## src/rtl/mult_seq_param.sv

```systemverilog
// ---------------------------------------------------------------------------
// mult_seq_param
//
// Parametrised sequential shift-add multiplier. The operand magnitudes are
// captured at start, multiplied one multiplier bit per clock, and the sign is
// applied in a single SIGN step before the result is published. Done pulses
// for one cycle when Produto and Ovf update. Idle reports the IDLE state to
// the controller.
//
// Parameters
//   W           operand width (>= 2); the product is 2W bits
//   EARLY_EXIT  1 = leave CALC as soon as no multiplier bits remain set
//
// Ports
//   CLK            in   1   rising-edge clock
//   Reset          in   1   asynchronous, active-low reset
//   St             in   1   start request (accepted only when ready to start)
//   Signed         in   1   1 = two's-complement operands, 0 = unsigned
//   Multiplicando  in   W   multiplicand, captured with St
//   Multiplicador  in   W   multiplier, captured with St
//   Produto        out  2W  result register, updated only in SIGN
//   Ovf            out  1   result does not fit in W bits for the captured mode
//   Done           out  1   one-cycle pulse when Produto updates
//   Idle           out  1   high only in IDLE
// ---------------------------------------------------------------------------
module mult_seq_param #(
  parameter int W          = 32,
  parameter bit EARLY_EXIT = 1'b0
) (
  input  logic           CLK,
  input  logic           Reset,
  input  logic           St,
  input  logic           Signed,
  input  logic [W-1:0]   Multiplicando,
  input  logic [W-1:0]   Multiplicador,
  output logic [2*W-1:0] Produto,
  output logic           Ovf,
  output logic           Done,
  output logic           Idle
);

  localparam int            CW       = $clog2(W + 1);
  localparam logic [CW-1:0] CNT_INIT = CW'(W);
  localparam logic [CW-1:0] CNT_ONE  = CW'(1);

  typedef enum logic [1:0] {
    IDLE = 2'd0,
    CALC = 2'd1,
    SIGN = 2'd2,
    DONE = 2'd3
  } state_t;

  state_t state;
  state_t state_next;

  // Operation context captured at start
  logic [2*W-1:0] mcand_sh;
  logic [W-1:0]   mplier_mag;
  logic [2*W-1:0] acc;
  logic [CW-1:0]  cnt;
  logic           neg;
  logic           mode_signed;

  // Combinational helpers
  logic           start_ok;
  logic [W-1:0]   mcand_abs;
  logic [W-1:0]   mplier_abs;
  logic           start_neg;
  logic           calc_last;
  logic [2*W-1:0] acc_next;
  logic [2*W-1:0] result;
  logic           ovf_next;

  // Operand conditioning at start. The magnitude of the most negative value
  // (-2^(W-1)) is 2^(W-1), which the unsigned W-bit negation yields exactly.
  always_comb begin
    start_ok   = 1'b0;
    mcand_abs  = Multiplicando;
    mplier_abs = Multiplicador;
    start_neg  = 1'b0;
    if ((state == IDLE) || (state == DONE)) begin
      start_ok = St;
    end
    if (Signed) begin
      if (Multiplicando[W-1]) begin
        mcand_abs = -Multiplicando;
      end
      if (Multiplicador[W-1]) begin
        mplier_abs = -Multiplicador;
      end
      start_neg = Multiplicando[W-1] ^ Multiplicador[W-1];
    end
  end

  // Datapath arithmetic. The multiplicand is kept pre-shifted by the number of
  // steps already taken, which is the same as shifting by (W - cnt).
  // The last CALC step is the one that brings cnt to zero or, with early exit,
  // the one after which no set multiplier bits remain.
  always_comb begin
    acc_next = acc;
    if (mplier_mag[0]) begin
      acc_next = acc + mcand_sh;
    end

    calc_last = (cnt == CNT_ONE);
    if (EARLY_EXIT && (mplier_mag[W-1:1] == '0)) begin
      calc_last = 1'b1;
    end

    result = neg ? -acc : acc;

    // Signed results fit in W bits only if the upper W+1 bits are a pure
    // sign extension; unsigned results fit only if the upper half is zero.
    if (mode_signed) begin
      ovf_next = !(&result[2*W-1:W-1]) && (|result[2*W-1:W-1]);
    end else begin
      ovf_next = |result[2*W-1:W];
    end
  end

  // State register
  always_ff @(posedge CLK or negedge Reset) begin
    if (!Reset) begin
      state <= IDLE;
    end else begin
      state <= state_next;
    end
  end

  // Next-state logic. The closing edge of DONE is also a start opportunity so
  // that a held St sustains one result every W+2 cycles.
  always_comb begin
    state_next = state;
    case (state)
      IDLE: begin
        if (St) begin
          state_next = CALC;
        end
      end
      CALC: begin
        if (calc_last) begin
          state_next = SIGN;
        end
      end
      SIGN: begin
        state_next = DONE;
      end
      DONE: begin
        state_next = St ? CALC : IDLE;
      end
      default: begin
        state_next = IDLE;
      end
    endcase
  end

  // Operation context and result registers. Done defaults low every cycle so
  // it can only be a single-cycle pulse from SIGN.
  always_ff @(posedge CLK or negedge Reset) begin
    if (!Reset) begin
      mcand_sh    <= '0;
      mplier_mag  <= '0;
      acc         <= '0;
      cnt         <= '0;
      neg         <= 1'b0;
      mode_signed <= 1'b0;
      Produto     <= '0;
      Ovf         <= 1'b0;
      Done        <= 1'b0;
    end else begin
      Done <= 1'b0;
      if (start_ok) begin
        mcand_sh    <= {{W{1'b0}}, mcand_abs};
        mplier_mag  <= mplier_abs;
        acc         <= '0;
        cnt         <= CNT_INIT;
        neg         <= start_neg;
        mode_signed <= Signed;
      end else if (state == CALC) begin
        acc        <= acc_next;
        mcand_sh   <= mcand_sh << 1;
        mplier_mag <= mplier_mag >> 1;
        cnt        <= cnt - CNT_ONE;
      end else if (state == SIGN) begin
        Produto <= result;
        Ovf     <= ovf_next;
        Done    <= 1'b1;
      end
    end
  end

  assign Idle = (state == IDLE);

endmodule

```

## config.mk

```make
export PLATFORM = asap7
export DESIGN_NAME = mult_seq_param
export DESIGN_NICKNAME = d
export VERILOG_FILES = /design/src/rtl/mult_seq_param.sv
export SDC_FILE = /design/constraint.sdc
export NUM_CORES = 1
export LEC_CHECK = 0
export ABC_CLOCK_PERIOD_IN_PS = 1510
export BUFFER_PORTS_ARGS = -buffer_cell BUFx2_ASAP7_75t_R
export CAP_MARGIN = 30
export CORE_MARGIN = 1
export CORE_UTILIZATION = 45
export CORNER = TC
export CTS_CLUSTER_SIZE = 10
export DETAILED_ROUTE_END_ITERATION = 6
export PLACE_DENSITY = 0.71
export SYNTH_ARGS = -nofsm -noshare
export SYNTH_HDL_FRONTEND = slang
export SYNTH_SLANG_ARGS = --single-unit
```

## constraint.sdc

```tcl
# times in ps, capacitances in fF
create_clock -name CLK -period 1510 [get_ports CLK]
set_input_delay 75.5 -clock CLK [delete_from_list [all_inputs] [get_ports CLK]]
set_output_delay 75.5 -clock CLK [all_outputs]
set_load 0.5 [all_outputs]
```

==> metrics.md, run 1 <==
| Metric | Value |
|---|---|
| Run status | finished clean |
| Via density per instance | just over 8 |
| Synth Instances | 2348 |
| P&R area growth vs syn | 7.790% |
| Detail Route Antenna Nets | 0 |
| Setup crit start kind | flip-flop |
| Count of buffers from port buffering | 134 |
| Crit path max-delay family | buffers and inverters |
| Cell at the slowest stage of the critical path | INVx1 |
| Hold slack | 7.048 ps |
| Classification of the worst-slack hold path | in2reg |
| Clock-pin slew on the worst setup and hold paths | 12 ps |
| Max-capacitance violation count | 0 |
| Critical path buffer and inverter count | 4 |
| Clock tree from TritonCTS | done |
| Clock Skew | 10.42 ps |
| Pwr Density | roughly 1700 nW/um^2 |
| CTS Buf Count | 27 |
| Die extent in y | 27.96 um |
| Clock insertion delay at the later pin of the skew report | 97 ps |
| Library cells used by synthesis | 41 |
| Fin crit period | 610.0 ps |
| Total negative slack | 0 ps |
| Maximum clock path buffer count | 3 |
| Number of failing hold endpoints at the final stage | 0 |
| GRT Util Overall | 10.34% |
| CP Data Arrival Time | approximately 700 ps |
| Filler instances | 3373 |
| Core area | 664.8 sq um |
| Synthesized area | between 300 and 400 sq um |
| Post-route cell area | ~330 sq um |
| Starting Density | 45.60% |
| Worst Setup Slack, final | 900.0 ps |
| Worst stage delay on the critical path | 94 ps |
| Die outline width | around 28 um |
| H-Tree Level Count | 1 |
| Largest net degree at the start of global routing | approximately 110 |
| Number of nets at the end of the flow | 2642 |
| Wire length of the first global-routing pass | 10.70 mm |
| Total vias in the final route | 22840 |
| Unrepaired setup endpoints after global routing | no |
| Total number of yosys warnings | 1 |
| Average size of a mapped cell | 0.1291 sq um |
| Remaining global-route overflow | 0 |
| Required time of the worst setup path | approximately 1600 ps |
| Wire length per cell after detailed routing | 2.470 um |
| Number of slew-limit violations in the final report | 0 |
| Final weighted congestion in routability-driven placement | 0.6048 |
| Number of storage elements in the synthesis netlist | 236 |
| Half-perimeter wire length after placement | 5.415 mm |
| Number of remaining DRC errors | 0 |
| Worst slack after detailed placement | 915.5 ps |
| Tightest slew margin relative to the limit | roughly 16% |
| Register area share after synthesis | 29.51% |
| First-pass detailed-route iteration total | 4 |
| Critical-path maximum fanout | 49 |
| Placed instance area | 317.5 sq um |
| Via count of the first global-routing pass | 20150 |
| Clock root buffer master | BUFx8 |
| Number of setup violations in the final report | 0 |
| Cell Chain, Critical Path | BUFx3, INVx1, NAND2x1, INVx2, OR3x1, NAND2x1, BUFx3, OA31x2, OAI21x1 |
| Type of destination of the critical path | flip-flop |
| Initial DRC Count | ~610 |
| DIE AREA | around 800 sq um |
| Layout cell share with drive strength beyond 1 | between 30% and 40% |
| ANT cells | 0 |
| IO Pins | 135 |
| Reported leakage power | 292.1 nW |
| Site row count | 95 |
| WS Path Type | reg2reg |
| Fraction of registers with async set or reset after synthesis | 100.0% |
| Primary flip-flop cell chosen by synthesis mapping | DFFASRHQNx1 |
| Total design power | 559.9 uW |
| VDD IR-drop max | around 1.0 mV |
| Number of sinks on the clock net | 236 |
| Ratio of final minimum period to clock period | between 40% and 50% |
| Fmax | 1639 MHz |
| Total wirelength of the detailed-routed design | 6.940 mm |
| Slew at the pin closest to its max-slew limit | 269.3 ps |
==> kinds of logic (layout without fill, tap and decap cells) <==
kind of cell    count (synthesis)  after routing  share of synthesized area, %
flops                         236            236                         29.51
other cells                     1            236                       0.01443
simple gates                  692            692                         21.02
fa+ha+maj                      38             38                         1.669
buf+inv                       382            371                         7.420
xor+xnor                      251            251                         13.28
compound gates                748            748                         27.09
==> routing by layer <==
metal	part of all wire [%]	global-route usage [%]	wire length [um]
M2	40	26.67	2761
M3	47	20.00	3242
M4	11	2.188	773
M5	2.3	1.749	159
M6	0	0	0
M7	0.029	0	2
==> synthesized netlist by cell type (all sizes together) (18+ instances only) <==
cell	n	area share, %
NAND2	128	3.7
XNOR2	134	7.1
AND2	111	3.2
AOI21	25	0.96
OR4	22	0.74
DFFASRHQN	236	30
BUF	193	4.7
OAI21	123	4.7
AND3	103	3.0
OR3	87	2.5
OR2	71	2.0
MAJ	37	1.6
OA22	27	1.3
OA211	68	2.6
OAI22	18	0.87
NOR2	44	1.3
AND4	87	2.9
OA21	178	6.0
INV	189	2.7
XOR2	117	6.2
AO21	249	7.2
==> cell type report <==
class	instances	area (sq um)	area share [%]
tap	238	6.940	2.124
timing repair buffer	154	12.32	3.770
clock inverter	1	0.07290	0.02231
clock buffer	27	8.223	2.516
sequential	236	89.46	27.37
inverter	189	8.281	2.534
multi-input combinational	1729	191.2	58.50
tie	236	10.32	3.159
==> worst paths after layout <==
kind,start,to,slack [ps],cells past startpoint
hold / removal,Multiplicando[0],mcand_sh[0],7,2
min in group asynchronous,Reset,mplier_mag[22],15,3
setup reg to reg,state[1],acc[63],900,9
hold reg to reg,Produto[36],Produto[36],59,1
max in group asynchronous,Reset,Produto[17],1172,7
setup / recovery,state[1],acc[63],900,9
==> through the flow <==
stage	util [%]	instances
final	49.16	2810
after global routing	49.16	2810
after CTS	49.01	2807
after detailed placement	47.75	2778
after global placement	47.75	2778
after floorplan	-	2583
==> repair_timing <==
action	CTS	global route
setup buffers	0	0
resized for setup	0	0
hold endpoints to repair	3	4
setup endpoints to repair	0	0
hold buffers	1	1
==> flip-flops by register name, summed over array words and instances (netlist names) <==
name	count
mode_signed	1
Produto	64
state	2
Ovf	1
cnt	6
mplier_mag	32
Done	1
acc	64
neg	1
mcand_sh	64
==> power by group <==
group	switching, mW	leakage [nW]	internal [mW]
logic	0.0866	244	0.0904
clock network	0.0734	13.1	0.115
registers	0.0570	34.9	0.137
total	0.217	292	0.343
==> cells in the final DEF, fill, tap and decap left out, types with 18 or more instances in the layout <==
cell	n
NAND2x1	128
OR2x2	71
XOR2x2	117
OA211x2	68
NOR2x1	44
BUFx2	135
AND2x2	111
AND3x1	103
BUFx16f	24
OA21x2	178
AO21x1	249
MAJx2	37
DFFASRHQNx1	236
TIEHIx1	236
XNOR2x2	134
AND4x1	87
OAI21x1	123
OR4x1	22
OR3x1	87
INVx1	188
AOI21x1	25
OA22x2	27
OAI22x1	18
==> worst register-to-register path, delay by kind of cell (launching register included) <==
kind	cells	stage delay (ps)
flip-flops	1	53
AO/OA/AOI/OAI	2	76
AND/OR/NAND/NOR	3	186
buffers and inverters	4	285
Power figures use the tool's default switching activity.
==> inputs of run 2 (changes only) <==
- ABC_CLOCK_PERIOD_IN_PS: 1510 -> 545
- PLACE_DENSITY: 0.71 -> 0.73
- clock period: 1510 -> 545 ps (I/O delays scaled with it)
==> run 2 against run 1 <==
Net effect: the flow now finishes with violations (hold timing); core utilization rose by 2.6 points; wire length rose by 2.8%; largest power group is now combinational logic; critical path type unchanged; sequential cell count did not move; global-route usage rose by 0.28 points.
==> metrics.md, run 2 (same netlist as run 1, synthesis figures left out) <==
| Metric | Value |
|---|---|
| Run status | finished with violations |
| Violated checks | hold timing |
| WS Path Type | reg2reg |
| Number of nets at the end of the flow | 2865 (+8.4%) |
| CP Data Arrival Time | 583 ps (-114 ps) |
| Worst-case register-to-register setup slack | 47 ps (-853 ps) |
| Count of buffers from port buffering | 134 (unchanged) |
| Hold slack | -4.689 ps (-11.74 ps) |
| H-Tree Level Count | 1 (unchanged) |
| Wire length of the first global-routing pass | 11.05 mm (+3.3%) |
| Tightest slew margin relative to the limit | 20.68% (+4.8 points) |
| ANT cells | 0 (unchanged) |
| Number of slew-limit violations in the final report | 0 (unchanged) |
| M4 routed WL | 899 um (+16%) |
| First-pass detailed-route iteration total | 4 (unchanged) |
| P&R area growth vs syn | 13.43% |
| Clock insertion delay at the later pin of the skew report | 99 ps (+2 ps) |
| Number of sinks on the clock net | 236 (unchanged) |
| GRT Util Overall | 10.62% (+0.28 points) |
| Filler instances | 3293 (-2.4%) |
| Clock-pin slew on the worst setup and hold paths | 12 ps (about the same) |
| Total wirelength of the detailed-routed design | 7.132 mm (+2.8%) |
| Clock tree from TritonCTS | done |
| Clock Skew | 11.02 ps (+0.6009 ps) |
| Critical path buffer and inverter count | 0 (-4) |
| Most frequent standard cell in the layout excluding fill and tap cells | BUFx2 |
| Number of failing hold endpoints at the final stage | 5 (+5) |
| Via count of the first global-routing pass | 21030 (+4.4%) |
| Total design power | 1.617 mW (+190%) |
| Core area | 664.8 sq um (unchanged) |
| DIE AREA | 781.5 sq um (unchanged) |
| Wire length per cell after detailed routing | 2.351 um (-4.8%) |
| Reported leakage power | 313.4 nW (+7.3%) |
| Unrepaired setup endpoints after global routing | no |
| Slew at the pin closest to its max-slew limit | 253.8 ps (-15.43 ps) |
| Required time of the worst setup path | 629 ps (-967 ps) |
| Layout cell share with drive strength beyond 1 | 41.81% (+5.1 points) |
| Die extent in y | 27.96 um (unchanged) |
| Crit path max-delay family | simple AND/OR/NAND/NOR gates |
| Half-perimeter wire length after placement | 5.451 mm (+0.68%) |
| Critical-path maximum fanout | 11 (-78%) |
| Max-capacitance violation count | 0 (unchanged) |
| Initial DRC Count | 629 (+4.0%) |
| Fin crit period | 498.4 ps (-111.6 ps) |
| Maximum clock path buffer count | 3 (unchanged) |
| Cell Chain, Critical Path | AND4x1, AND4x1, AO21x1, OA211x2, XNOR2x2, OR3x1, OR5x1, OR4x1, OR5x1, OA211x2 |
| Ratio of final minimum period to clock period | 91.45% (+51 points) |
| Registers with the most flip-flops | Produto x64, acc x64, mcand_sh x64 |
| Detail Route Antenna Nets | 0 (unchanged) |
| Largest net degree at the start of global routing | 84 (-20%) |
| Number of setup violations in the final report | 0 (unchanged) |
| Worst stage delay on the critical path | 91 ps (-2 ps) |
| Pwr Density | 4701 nW/um^2 (+170%) |
| Clock root buffer master | BUFx8 |
| Fmax | 2006 MHz (+22%) |
| VDD IR-drop max | 3.157 mV (+200%) |
| Cell Count, Final, Fillers Out | 3034 (+8.0%) |
| Inst Count DP | 2837 (+2.1%) |
| Cell at the slowest stage of the critical path | DFFASRHQNx1 |
| Detail Route M3 WL | 3.313 mm (+2.2%) |
| Commonest cells after routing, fill and taps aside | BUFx2 (300), AO21x1 (249), DFFASRHQNx1 (236), TIEHIx1 (236), INVx1 (188) |
| Setup crit start kind | flip-flop |
| Via density per instance | 7.829 (-3.7%) |
| Site row count | 95 (unchanged) |
| CTS Buf Count | 27 (unchanged) |
| IO Pins | 135 (unchanged) |
| Wire length the detailed router placed on M2 | 2.756 mm (-0.18%) |
| Type of destination of the critical path | flip-flop |
| Remaining global-route overflow | 0 (unchanged) |
| Starting Density | 45.60% (unchanged) |
| Number of remaining DRC errors | 0 (unchanged) |
| Total vias in the final route | 23750 (+4.0%) |
| Total negative slack | 0 ps (unchanged) |
| Die outline width | 27.96 um (unchanged) |
| Classification of the worst-slack hold path | in2async |
| Final weighted congestion in routability-driven placement | 0.6085 (+0.61%) |
-- run 2: cell types whose count changed in the layout (fill, tap and decap cells not counted), sizes merged --
| cell | before | now |
|---|---|---|
| INV | 190 | 191 |
| BUF | 181 | 404 |
-- run 2: layout make-up --
class                      instances  area (sq um)  area share, %
timing repair buffer             377         29.28          8.513
inverter                         189         8.281          2.408
tie                              236         10.32          3.002
sequential                       236         89.46          26.01
tap                              238         6.940          2.018
clock buffer                      27         8.223          2.391
clock inverter                     2        0.2187        0.06359
multi-input combinational       1729         191.2          55.59
-- run 2: metrics by stage --
step / utilization [%] / area [sq um] / worst slack (ps)
5_1_grt: 51.73 / 343.9 / 41.73
3_3_place_gp: 48.60 / 323.1 / 22.92
4_1_cts: 51.73 / 343.9 / 51.80
3_5_place_dp: 48.60 / 323.1 / 19.66
2_1_floorplan: - / 313.5 / 51.20
6_report: 51.73 / 343.9 / 46.60
-- run 2: what timing repair did --
item	4_1_cts	5_1_grt
hold buffers	168	0
setup buffers	0	0
endpoints found under the hold margin	139	0
-- run 2: path summary, 6_finish.rpt --
check / start / to / cells past startpoint
hold / removal: Reset / mode_signed / 5
hold reg to reg: Produto[36] / Produto[36] / 1
max in group asynchronous: Reset / acc[30] / 5
setup / recovery: acc[26] / Ovf / 10
min in group CLK: Signed / neg / 4
setup reg to reg: acc[26] / Ovf / 10
-- run 2: per-layer routing --
metal	part of all wire [%]	vias up	global-route usage, %
M7	0	-	0
M6	0	0	0
M5	2.3	0	1.830
M4	13	134	2.378
M3	46	1630	20.37
M2	39	13180	27.44
M1	-	8810	-
-- run 2: power breakdown --
| group | switching (mW) | internal (mW) |
|---|---|---|
| Clock | 0.208 | 0.321 |
| Sequential | 0.0700 | 0.380 |
| Combinational | 0.342 | 0.296 |
-- run 2: worst reg2reg max path, delay by kind of cell, from the launching register on --
kind | cells | stage delay [ps]
flip-flops | 1 | 91
XOR/XNOR | 1 | 41
AND/OR/NAND/NOR | 6 | 261
AO/OA/AOI/OAI | 3 | 92
==> inputs of run 3 (changes only) <==
- ABC_CLOCK_PERIOD_IN_PS: 545 -> default
- CTS_BUF_LIST: default -> BUFx8_ASAP7_75t_R
- PLACE_DENSITY: 0.73 -> 0.71
- clock period: 545 -> 480 ps (I/O delays scaled with it)
==> run 3 against run 2 <==
Net effect: the run now ends clean; combinational power grew 19%; die area unchanged; setup slack worse by 42 ps; clock-buffer cell count up 10; first-iteration DRC count fell by 17%; critical path depth is the same; maximum frequency rose by 4.8%; sequential cell count unchanged; via count is 0.17% higher.
==> metrics.md, run 3 (same netlist as run 1, synthesis figures left out) <==
| Metric | Value |
|---|---|
| Number of slew-limit violations in the final report | 0 (unchanged) |
| Count of buffers from port buffering | 134 (unchanged) |
| Slew at the pin closest to its max-slew limit | 206.4 ps (-47.45 ps) |
| Clock-pin slew on the worst setup and hold paths | 14 ps (+2 ps) |
| Filler instances | 3332 (+1.2%) |
| Clock insertion delay at the later pin of the skew report | 88 ps (-11 ps) |
| Starting Density | 45.60% (unchanged) |
| Run status | finished clean |
| ANT cells | 0 (unchanged) |
| Internal Power | 1.043 mW (+4.7%) |
| Total design power | 1.724 mW (+6.6%) |
| Number of failing hold endpoints at the final stage | 0 (-5) |
| DIE AREA | 781.5 sq um (unchanged) |
| Clock tree from TritonCTS | done |
| Number of nets at the end of the flow | 2908 (+1.5%) |
| Total wirelength of the detailed-routed design | 7.232 mm (+1.4%) |
| Proportion of power drawn by combinational gates | 44.2% (+4.7 points) |
| Setup crit start kind | flip-flop |
| Inst Count DP | 2900 (+2.2%) |
| Clock root buffer master | BUFx8 |
| Ratio of final minimum period to clock period | 99.06% (+7.6 points) |
| Via density per instance | 7.698 (-1.7%) |
| Registers with the most flip-flops | Produto x64, acc x64, mcand_sh x64 |
| WS Path Type | reg2reg |
| Final weighted congestion in routability-driven placement | 0.6134 (+0.81%) |
| Pwr Density | 4973 nW/um^2 (+5.8%) |
| Number of sinks on the clock net | 236 (unchanged) |
| Required time of the worst setup path | 558 ps (-71 ps) |
| GRT Util Overall | 10.81% (+0.19 points) |
| Max-capacitance violation count | 0 (unchanged) |
| Detail Route M3 WL | 3.361 mm (+1.4%) |
| Clock network fraction of design power | 27.3% (-5.4 points) |
| First-pass detailed-route iteration total | 4 (unchanged) |
| P&R area growth vs syn | 14.35% |
| Via count of the first global-routing pass | 21220 (+0.90%) |
| Clock Skew | 6.699 ps (-4.323 ps) |
| Hold slack | 6.969 ps (+11.66 ps) |
| VDD IR-drop max | 2.306 mV (-27%) |
| Tightest slew margin relative to the limit | 35.51% (+15 points) |
| Largest net degree at the start of global routing | 94 (+12%) |
| Wire length of the first global-routing pass | 11.21 mm (+1.5%) |
| Register share of total power | 28.6% (+0.8 points) |
| Wire length per cell after detailed routing | 2.340 um (-0.47%) |
| IO Pins | 135 (unchanged) |
| Maximum clock path buffer count | 3 (unchanged) |
| Half-perimeter wire length after placement | 5.669 mm (+4.0%) |
| M4 routed WL | 976 um (+8.6%) |
| Site row count | 95 (unchanged) |
| Net switching share of the total power | 39.46% (+1.1 points) |
| Worst slack after detailed placement | 5.299 ps (-14.36 ps) |
| Number of setup violations in the final report | 0 (unchanged) |
| Fin crit period | 475.5 ps (-22.92 ps) |
| Commonest cells after routing, fill and taps aside | BUFx2 (272), AO21x1 (249), DFFASRHQNx1 (236), TIEHIx1 (236), INVx1 (191) |
| Fmax | 2103 MHz (+4.8%) |
| Detail Route Antenna Nets | 0 (unchanged) |
| Remaining global-route overflow | 0 (unchanged) |
| Total negative slack | 0 ps (unchanged) |
| Die extent in y | 27.96 um (unchanged) |
| CTS Buf Count | 30 (+11%) |
| Most frequent standard cell in the layout excluding fill and tap cells | BUFx2 |
| Layout cell share with drive strength beyond 1 | 42.90% (+1.1 points) |
| Critical-path maximum fanout | 4 (-7) |
| Core area | 664.8 sq um (unchanged) |
| Initial DRC Count | 525 (-17%) |
| Net switching power of the design | 680.4 uW (+9.8%) |
| Cell Count, Final, Fillers Out | 3091 (+1.9%) |
| Total vias in the final route | 23790 (+0.17%) |
| H-Tree Level Count | 1 (unchanged) |
| Die outline width | 27.96 um (unchanged) |
| CP Data Arrival Time | 554 ps (-29 ps) |
| Classification of the worst-slack hold path | in2async |
| Worst Setup Slack, final | 4.520 ps (-42.08 ps) |
| Number of remaining DRC errors | 0 (unchanged) |
| Type of destination of the critical path | flip-flop |
| Reported leakage power | 320.6 nW (+2.3%) |
| Wire length the detailed router placed on M2 | 2.720 mm (-1.3%) |
run 3: changes by cell type in the layout (fill, tap and decap cells not counted), sizes merged:
cell / previous run / this run
INV: 191 / 198
BUF: 404 / 454
run 3: timing repair:
| item | CTS | global route |
|---|---|---|
| setup buffers | 0 | 5 |
| hold buffers | 139 | 1 |
| endpoints found under the setup margin | 0 | 3 |
| endpoints found under the hold margin | 152 | 5 |
run 3: cell type report:
| type | count | area [sq um] | share of cell area [%] |
|---|---|---|---|
| Inverter | 189 | 8.281 | 2.389 |
| Tie cell | 236 | 10.32 | 2.977 |
| Sequential cell | 236 | 89.46 | 25.80 |
| Timing Repair Buffer | 417 | 33.53 | 9.672 |
| Clock buffer | 37 | 6.474 | 1.867 |
| Clock inverter | 9 | 0.4957 | 0.1430 |
| Multi-Input combinational cell | 1729 | 191.2 | 55.15 |
| Tap cell | 238 | 6.940 | 2.002 |
run 3: routing by layer:
layer  global-route usage (%)  vias to the layer above  part of all wire, %
M2                      27.78                    13100                   38
M3                      20.65                     1651                   46
M4                      2.597                      135                   13
M6                          0                        0                    0
M5                      1.966                        0                  2.4
M7                          0                        -                    0
M1                          -                     8909                    -
run 3: metrics by stage:
| step | utilization [%] | area, sq um |
|---|---|---|
| global placement | 49.43 | 328.7 |
| finish | 52.15 | 346.7 |
| CTS | 52.07 | 346.2 |
| detailed placement | 49.48 | 329.0 |
| global route | 52.15 | 346.7 |
| floorplan | - | 313.6 |
run 3: power groups by stage:
| stage | sequential [mW] | clock, mW | combinational, mW |
|---|---|---|---|
| 5_1_grt | 0.496 | 0.498 | 0.791 |
| 2_1_floorplan | 0.463 | 0 | 0.624 |
| 4_1_cts | 0.492 | 0.476 | 0.752 |
| 3_3_place_gp | 0.499 | 0 | 0.725 |
| 3_5_place_dp | 0.501 | 0 | 0.731 |
| 6_report | 0.493 | 0.470 | 0.761 |
run 3: critical path, cell delays in order (launching register included):
cell and delay [ps]:
DFFASRHQNx1 63, AND4x1 47, AND5x1 54, AND5x1 48, OR2x2 24, XNOR2x2 35, OR2x2 27, OR4x1 39
OR5x1 47, OR5x1 45, OA211x2 36
run 3: path summary, 6_finish.rpt:
check / startpoint / endpoint / slack [ps] / cells after the start
setup / recovery: acc[0] / Ovf / 5 / 10
hold / removal: Reset / acc[41] / 7 / 5
setup reg to reg: acc[0] / Ovf / 5 / 10
hold reg to reg: Produto[36] / Produto[36] / 58 / 1
max in group asynchronous: Reset / mplier_mag[12] / 393 / 5
min in group CLK: Multiplicando[1] / mcand_sh[1] / 7 / 4
